<file path="src/rtl/fetch_unit.sv">
// Instruction fetch: owns the PC, drives instruction memory, registers the word for decode.
// Latency: 1 cycle from pc/im_addr to instr_out; 1 instruction/cycle while instr_ready is high.
// Backpressure: instr_valid && !instr_ready holds pc and outputs; a redirect still flushes the held word.
module fetch_unit #(
  parameter int                ADDR_W    = 6,
  parameter int                INSTR_W   = 23,
  parameter logic [ADDR_W-1:0] LAST_ADDR = {ADDR_W{1'b1}}
) (
  input  logic               clk,
  input  logic               rst_n,
  input  logic               start,
  input  logic               halt_req,
  input  logic               redirect_en,
  input  logic [ADDR_W-1:0]  redirect_addr,
  output logic [ADDR_W-1:0]  im_addr,
  input  logic [INSTR_W-1:0] im_code,
  output logic [INSTR_W-1:0] instr_out,
  output logic [ADDR_W-1:0]  instr_pc,
  output logic               instr_valid,
  input  logic               instr_ready,
  output logic               busy,
  output logic [1:0]         state_o
);

  typedef enum logic [1:0] {
    IDLE   = 2'd0,
    FETCH  = 2'd1,
    HALTED = 2'd2
  } state_t;

  state_t            state;
  logic [ADDR_W-1:0] pc;
  logic              can_load;
  logic              xfer;

  // Output register is free when empty or being drained this cycle.
  assign can_load = !instr_valid || instr_ready;
  assign xfer     = instr_valid && instr_ready;

  // Memory is addressed straight from the PC in every state.
  assign im_addr = pc;
  assign busy    = (state == FETCH);
  assign state_o = state;

  // Fetch FSM: PC, output register and state updated together; redirect > halt > fetch.
  always_ff @(posedge clk) begin
    if (!rst_n) begin
      state       <= IDLE;
      pc          <= '0;
      instr_out   <= '0;
      instr_pc    <= '0;
      instr_valid <= 1'b0;
    end else begin
      // A completed handshake empties the register unless a capture refills it below.
      if (xfer) begin
        instr_valid <= 1'b0;
      end

      case (state)
        IDLE: begin
          if (start) begin
            state <= FETCH;
          end
        end

        FETCH: begin
          if (redirect_en) begin
            // Flush discards the buffered word even if decode never took it.
            pc          <= redirect_addr;
            instr_valid <= 1'b0;
          end else if (halt_req) begin
            state <= HALTED;
          end else if (can_load) begin
            instr_out   <= im_code;
            instr_pc    <= pc;
            instr_valid <= 1'b1;
            pc          <= pc + ADDR_W'(1);
            if (pc == LAST_ADDR) begin
              state <= HALTED;
            end
          end
        end

        HALTED: begin
          // Redirect while halted only repositions the PC; a later start resumes there.
          if (redirect_en) begin
            pc          <= redirect_addr;
            instr_valid <= 1'b0;
          end else if (start) begin
            state <= FETCH;
          end
        end

        default: begin
          state <= IDLE;
        end
      endcase
    end
  end

endmodule

</file>
<file path="config.mk">
export PLATFORM = asap7
export DESIGN_NAME = fetch_unit
export DESIGN_NICKNAME = d
export VERILOG_FILES = /design/src/rtl/fetch_unit.sv
export SDC_FILE = /design/constraint.sdc
export NUM_CORES = 1
export LEC_CHECK = 0
export BUFFER_PORTS_ARGS = -buffer_cell BUFx4_ASAP7_75t_R
export CORE_ASPECT_RATIO = 1.1
export CORE_MARGIN = 1.5
export CORE_UTILIZATION = 50
export CORNER = BC
export DETAILED_ROUTE_END_ITERATION = 16
export PLACE_DENSITY = 0.79
export SKIP_CTS_REPAIR_TIMING = 1
export SLEW_MARGIN = 5
export SYNTH_ARGS = -nofsm -noshare
export SYNTH_HDL_FRONTEND = slang
export SYNTH_SLANG_ARGS = --single-unit
</file>
<file path="constraint.sdc">
# times in ps, capacitances in fF
create_clock -name clk -period 230 [get_ports clk]
set_input_delay 0 -clock clk [delete_from_list [all_inputs] [get_ports clk]]
set_output_delay 0 -clock clk [all_outputs]
set_load 5 [all_outputs]
</file>
---- After elaboration in Yosys (flattened, before gate mapping) ----
Index checks and enable logic that the tools add are counted.
word-level totals
  input port bits ......................... 35
  word-level logic and storage cells ...... 44
  RAM bits ................................ 0
  latch bits .............................. 0
  memories kept ........................... 0
  bits in read-only memories .............. 0
  register bits ........................... 38
  output and inout port bits .............. 39
cells by class
  bitwise logic cells ..................... 2
  multipliers ............................. 0
  muxes and demuxes ....................... 18
  divide/modulo/power cells ............... 0
  order comparisons ....................... 0
  add/subtract/negate cells ............... 1
  reductions and logical operators ........ 8
  eq/ne operators ......................... 10
  shift-type cells ........................ 0
operators by type and width
  cell                   number
  $mux W6                4
  $mux W2                6
  $pmux W6 S2            1
  $reduce_and A4 Y1      3
  $ne A3 B2 Y1 const B   3
  $add A6 B1 Y6 const B  1
  $eq A6 B6 Y1 const B   1
  $ne A2 B2 Y1 const B   3
  $pmux W2 S3            1
  $mux W1                5
  $ne A3 B3 Y1 const B   1
  $eq A2 B1 Y1 const B   1
  $eq A2 B2 Y1 const B   1
  $logic_not A2 Y1       1
  $not A1 Y1             2
  $pmux W1 S2            1
  $reduce_bool A2 Y1     1
  $logic_and A1 B1 Y1    1
  $logic_not A1 Y1       1
  $logic_or A1 B1 Y1     1

---- Depth between registers and ports, before layout ----
Gate-level depths: netlist of run 1.
  depth in word-level cells ............... 6
  depth in mapped cells ................... 7
  gate-level depth less buffers ........... 5

---- Least setup slack after synthesis of run 1 ----
OpenSTA, ideal clock, no wires.
  kind .................................... reg-to-reg
  start ................................... register state[1], in the netlist state_o[1]
  end ..................................... register pc[5], in the netlist im_addr[5]
  path buffers ............................ 0
  setup time .............................. 15.4 ps
  required time ........................... 214.6 ps
  stages on the path, launching flop included .. 6
  arrival time ............................ 160.1 ps
  setup slack ............................. 54.6 ps
  period minus slack after synthesis ...... 175.4 ps
  path through ............................ DFFHQNx1 > INVx2 > OR4x1 > NAND2x1 > AND2x2 > AO32x1
between the ends
  word-level cells in the longest chain between the ends .. 3
  elaborated cells on any way between the ends .. 8
  those cells by class .................... eq/ne: 5; mux: 1; reduce/logical: 2
RTL lines
  element                                                line  source
  start: declaration                                     31    state_t state;
  start signal: assignment                               48    state <= IDLE;
  start signal: assignment                               62    state <= FETCH;
  start signal: assignment                               72    state <= HALTED;
  $eq A2 B1 Y1 / $eq A2 B2 Y1 (equally long branches)    59    case (state)
  $ne A3 B2 Y1 (no source line) (tied with other cells)  --
  $reduce_and A4 Y1 (no source line)                     --
  end signal: assignment                                 69    pc <= redirect_addr;
  end signal: assignment                                 77    pc <= pc + ADDR_W'(1);
  end signal: assignment                                 87    pc <= redirect_addr;
  end: declaration                                       32    logic [ADDR_W-1:0] pc;
Several ways; a longest one is shown, not always the timed one.
A chain may end at the register's enable or synchronous reset.

---- Worst setup path in the final report of run 1 ----
  start ................................... register state[0], in the netlist state_o[0]
  end ..................................... register instr_out[1]
between the ends
  word-level cells in the longest chain between the ends .. 2
RTL lines
  element                             line  source
  $eq A2 B1 Y1                        59
  $reduce_and A4 Y1 (no source line)  --
  end signal: assignment              74    instr_out <= im_code;
  end: declaration                    17    output logic [INSTR_W-1:0] instr_out,
No other way between the ends.

==> metrics.csv, run 1 <==
metric,value,unit
outcome,finished with violations,
failing checks,negative hold slack,
GRT overflow,0,
pre-CTS worst setup slack,39.19,ps
Synth top area share,43.85,%
max frequency,5.168,GHz
VDD IR max,4.432,mV
final HPWL from detailed placement,397.7,µm
Worst Path Arrival,226,ps
area of the die,102.2,µm²
async set-reset flop share out of synthesis,0,%
worst-case reg-to-reg path depth,6,
max cap viols,0,
CP Capture Type,flip-flop,
M3 WL,273,µm
DRT M2 WL,215,µm
Post-Layout Cell Count,383,
Yosys cell types,26,
Rows,27,
leading area contributor after synthesis,DFFHQNx1,
Synth Cell Area,25.27,µm²
sequential-to-total area share from yosys stat,43.85,%
clock insertion delay at the later pin of the skew report,40,ps
# fillers,259,
die width,9.777,µm
final core occ,78.52,%
CTS H-Tree Depth,2,
CTS tree,built,
PortBufs,73,
average wire per standard cell,1.507,µm
final worst path period share,84.14,%
IO Count,74,
most frequent cell after synthesis,INVx1,
M4 wire length,48,µm
"Req. time, crit path",263,ps
Vias,2248,
ant diodes,0,
Final Max Tran Viols,0,
first-pass GRT wire length,835,µm
#FFs+latches synth,38,
worst hold slack,-4.253,ps
Tightest Hold Check Type,in2reg,
Pwr Density,16820,nW/µm²
Mapped Avg Cell Area,0.1257,µm²
die height,10.46,µm
placed cells,317,
Reg-to-Reg Start,state_o[0]$_SDFFE_PN0P_,
Post-synth top flop,DFFHQNx1,
Mapped Cells,201,
Iter 0 DRT Violations,61,
starting density of the core,51.35,%
worst-path fanout max,39,
Core Area,49.21,µm²
Slew HR,79.81,%
CTS Buf Count,5,
crit path launch type,flip-flop,
final setup vio count,0,
r2r setup slk,36,ps
worst slew pin tran,64.60,ps
GRT Total Usage,6.245,%
final critical-path required period,193.5,ps
Longest Clk Path Bufs,2,
share of layout cells above drive strength 1,56.23,%
Final Hold Vio Count,1,
drt drc,0,
CP Launch Point,state_o[0]$_SDFFE_PN0P_,
drt total wl,577,µm
number of global-route vias before repair,1831,
clk slew on worst S/H paths,28,ps
RSZ-0062 raised after global routing,no,
r2r endpoint,instr_out[1]$_SDFFE_PN0P_,
root buffer cell,BUFx2,
end point of the critical path,instr_out[1]$_SDFFE_PN0P_,
vias per cell,5.869,
NumNets Final,363,
Synth Warn #,1,
post-synth net total,236,
Pre-antenna DRT Iters,3,
GPL Wtd Cong,0.5134,
post-route antenna net violation count,0,
Synth top cells by count,"40 x INVx1, 38 x DFFHQNx1, 33 x OA211x2, 31 x NAND2x1, 11 x AO21x1",
Worst Clk Skew,4.144,ps
largest net degree at the start of global routing,43,
area delta synth->final,52.91,%
Pleak,24.75,nW
post-route setup TNS,0,ps
Setup Crit Path Kind,reg2reg,
# clock sinks,38,
"top cells by area, synth","DFFHQNx1 44%, OA211x2 15%, NAND2x1 11%",
Worst Slack Setup Final,36.49,ps
## metrics by stage
step                total power, W  instance area [µm²]
floorplan                0.0003762                25.27
global placement         0.0004223                33.26
detailed placement       0.0004231                33.26
CTS                      0.0006295                34.41
global route             0.0006656                38.64
finish                   0.0006500                38.64
## layout by cell type (no fill, tap or decap), drive strengths merged
| master | netlist | routed |
|---|---|---|
| BUF | 13 | 141 |
| AND3 | 4 | 4 |
| OR3 | 3 | 3 |
| AND2 | 5 | 5 |
| AOI21 | 2 | 2 |
| OR2 | 1 | 1 |
| AO21 | 11 | 11 |
| OA21 | 1 | 1 |
| DFFHQN | 38 | 38 |
| OR4 | 2 | 2 |
| OAI21 | 2 | 2 |
| INV | 42 | 42 |
| XOR2 | 1 | 1 |
| OA211 | 33 | 33 |
| AO22 | 1 | 1 |
| AOI211 | 1 | 1 |
| NAND2 | 32 | 32 |
| AO221 | 1 | 1 |
| AND4 | 1 | 1 |
| AO32 | 4 | 4 |
| NOR2 | 3 | 3 |
## critical path: stages, from the launching register on
cell	delay, ps
DFFHQNx1	61
INVx4	14
NAND2x2	9
OR4x1	32
BUFx6f	25
NAND2x1	15
OA211x2	21
## flip-flops by register name, summed over array words and instances (netlist names)
name and flops:
im_addr 6, instr_out 23, instr_pc 6, instr_valid 1, state_o 2
## how the worst min path moves through the flow
stage,startpoint,end,slack (ps),depth (start not counted)
after floorplan,im_code[0],instr_out[0]$_SDFFE_PN0P_,11,1
after global placement,im_code[4],instr_out[4]$_SDFFE_PN0P_,28,2
after detailed placement,im_code[7],instr_out[7]$_SDFFE_PN0P_,28,2
final,rst_n,im_addr[2]$_SDFFE_PN0P_,-4,2
after global routing,rst_n,im_addr[2]$_SDFFE_PN0P_,-0.9,2
after CTS,im_code[19],instr_out[19]$_SDFFE_PN0P_,-18,2
## area by class of cell
cell class / instances / area (µm²) / area share, %
inverter: 42 / 1.895 / 4.906
timing repair buffer: 133 / 11.91 / 30.83
multi-input combinational: 108 / 11.02 / 28.53
clock buffer: 8 / 1.152 / 2.981
tap: 54 / 1.575 / 4.075
sequential: 38 / 11.08 / 28.68
## cells by family after synthesis
kind of cell           synth area share, %
AO/OA/AOI/OAI                        24.93
XOR/XNOR                            0.6347
buffers and inverters                12.52
flip-flops                           43.85
AND/OR/NAND/NOR                      18.06
## metal layers
layer  track usage [%]  share of wire [%]
M7                   0                  0
M6                   0                  0
M5               4.023                6.9
M4               2.873                8.3
M3               10.82                 47
M2               13.16                 37
## where the power goes
group          internal, W  switching, W  leakage, nW
logic            0.0000862     0.0000690         17.5
clock network     0.000127     0.0000882        0.989
registers         0.000268     0.0000122         6.23
Note: power is estimated with default switching activity, not from simulation.
==> run 2, diff against run 1 <==
Settings changed: CORE_UTILIZATION 50 to 45, PLACE_DENSITY 0.79 to 0.75.
Clock period 230 ps to 160 ps, I/O delays scaled along.
==> metrics.csv, run 2 (synthesis results as in run 1) <==
metric,value,unit
Worst Slack Setup Final,-17.43,ps
max reg flops,23,
Slew HR,81.58,%
Iter 0 DRT Violations,61,
CP Capture Type,flip-flop,
final setup vio count,35,
die width,10.14,µm
multi-input logic area,11.21,µm²
root buffer cell,BUFx2,
M4 wire length,46,µm
Clock power frac,28.4,%
IO Count,74,
Rows,28,
first-pass GRT wire length,874,µm
switch share,27.49,%
area delta synth->final,60.19,%
failing checks,negative setup slack,
r2r setup slk,-17,ps
post-route setup TNS,-489.7,ps
placed cells,332,
drt drc,0,
storage element area,11.11,µm²
Largest Register,instr_out,
r2r endpoint,instr_out[21]$_SDFFE_PN0P_,
GRT Total Usage,6.117,%
Core Area,53.89,µm²
Reg-to-Reg Start,state_o[0]$_SDFFE_PN0P_,
final worst path period share,110.9,%
hold depth,4,
PortBufs,73,
NumNets Final,380,
drt total wl,598,µm
"CP delay by family, top",flip-flops,
ant diodes,0,
area of the die,110.1,µm²
average wire per standard cell,1.488,µm
vias per cell,5.682,
Final Max Tran Viols,0,
Pwr Density,22300,nW/µm²
final core occ,75.11,%
post-route antenna net violation count,0,
most frequent cells in the layout,"74 x BUFx4, 64 x BUFx2, 40 x INVx1, 36 x DFFHQNx1, 33 x OA211x2",
Post-Layout Cell Count,402,
Setup Crit Path Kind,reg2reg,
final HPWL from detailed placement,415.2,µm
RSZ-0062 raised after global routing,yes,
Flop pwr share,44.3,%
"slowest stage delay, CP",57,ps
max cap viols,0,
Pre-antenna DRT Iters,2,
DRT M2 WL,217,µm
starting density of the core,46.89,%
clock insertion delay at the later pin of the skew report,39,ps
switching pwr,0.0002482,W
largest net degree at the start of global routing,43,
Final Hold Vio Count,0,
die height,10.86,µm
GRT overflow,0,
outcome,finished with violations,
"commonest non-fill, non-tap cell in the layout",BUFx4,
CTS H-Tree Depth,2,
placed inst area,34.61,µm²
Worst Path Arrival,209,ps
Finished Cell Area,40.47,µm²
crit-path cells,INVx6 > NAND2x2 > OR4x2 > BUFx12f > NAND2x1 > OA211x2,
Critical-path top delay cell,DFFHQNx2,
hold path endpoint,im_addr[5]$_SDFFE_PN0P_,
worst hold slack,3.606,ps
clk slew on worst S/H paths,27,ps
Vias,2284,
Tightest Hold Check Type,in2reg,
GPL Wtd Cong,0.4986,
worst-case reg-to-reg path depth,6,
worst path bufs/invs,2,
worst slew pin tran,58.94,ps
Pleak,27.34,nW
# clock sinks,38,
Longest Clk Path Bufs,2,
crit path launch type,flip-flop,
CTS Buf Count,5,
max frequency,5.636,GHz
Cell Int Power,0.0006544,W
number of global-route vias before repair,1997,
worst-path fanout max,16,
CTS tree,built,
final critical-path required period,177.4,ps
Worst Clk Skew,3.552,ps
share of layout cells above drive strength 1,59.83,%
VDD IR max,5.710,mV
M3 WL,297,µm
Comb power frac,27.3,%
Worst Hold Launch,redirect_addr[5],
"Req. time, crit path",191,ps
# fillers,272,
-- run 2: worst max path at each step --
stage | from | end | slack, ps | cells after the start
after floorplan | state_o[0]$_SDFFE_PN0P_ | instr_out[12]$_SDFFE_PN0P_ | -14 | 7
after global placement | state_o[0]$_SDFFE_PN0P_ | instr_out[19]$_SDFFE_PN0P_ | -15 | 6
after detailed placement | state_o[0]$_SDFFE_PN0P_ | instr_out[21]$_SDFFE_PN0P_ | -17 | 6
after CTS | state_o[0]$_SDFFE_PN0P_ | instr_out[21]$_SDFFE_PN0P_ | -17 | 6
after global routing | state_o[0]$_SDFFE_PN0P_ | instr_out[21]$_SDFFE_PN0P_ | -21 | 6
final | state_o[0]$_SDFFE_PN0P_ | instr_out[21]$_SDFFE_PN0P_ | -17 | 6
-- run 2: through the flow --
step / total power, W / setup WS, ps
after floorplan: 0.0005425 / -14.07
after global placement: 0.0006220 / -14.65
after detailed placement: 0.0006231 / -17.30
after CTS: 0.0008687 / -17.19
after global routing: 0.0009259 / -21.05
final: 0.0009026 / -17.43
-- run 2: power groups by stage --
| stage | registers (W) | clock network, W | logic (W) |
|---|---|---|---|
| 2_1_floorplan | 0.000413 | 0 | 0.000130 |
| 3_3_place_gp | 0.000414 | 0 | 0.000208 |
| 3_5_place_dp | 0.000414 | 0 | 0.000209 |
| 4_1_cts | 0.000400 | 0.000259 | 0.000210 |
| 5_1_grt | 0.000401 | 0.000268 | 0.000256 |
| 6_report | 0.000400 | 0.000257 | 0.000246 |
-- run 2: worst min-delay path, delay by kind of cell --
| family | cells | cell delay, ps |
|---|---|---|
| AOI/OAI and AO/OA | 2 | 29 |
| buffers and inverters | 2 | 27 |
-- run 2: routing by layer --
metal / up-vias / part of all wire (%) / GRT usage [%]
M3: 148 / 50 / 11.07
M7: - / 0 / 0
M2: 1140 / 36 / 12.68
M4: 47 / 7.7 / 3.258
M1: 949 / - / -
M6: 0 / 0 / 0
M5: 0 / 6.0 / 3.152
-- run 2: final cells by class --
cell class | count | share of cell area [%]
Clock buffer | 7 | 2.053
Clock inverter | 1 | 0.1801
Inverter | 42 | 4.755
Multi-Input combinational cell | 108 | 27.70
Sequential cell | 38 | 27.45
Tap cell | 56 | 4.035
Timing Repair Buffer | 150 | 33.83
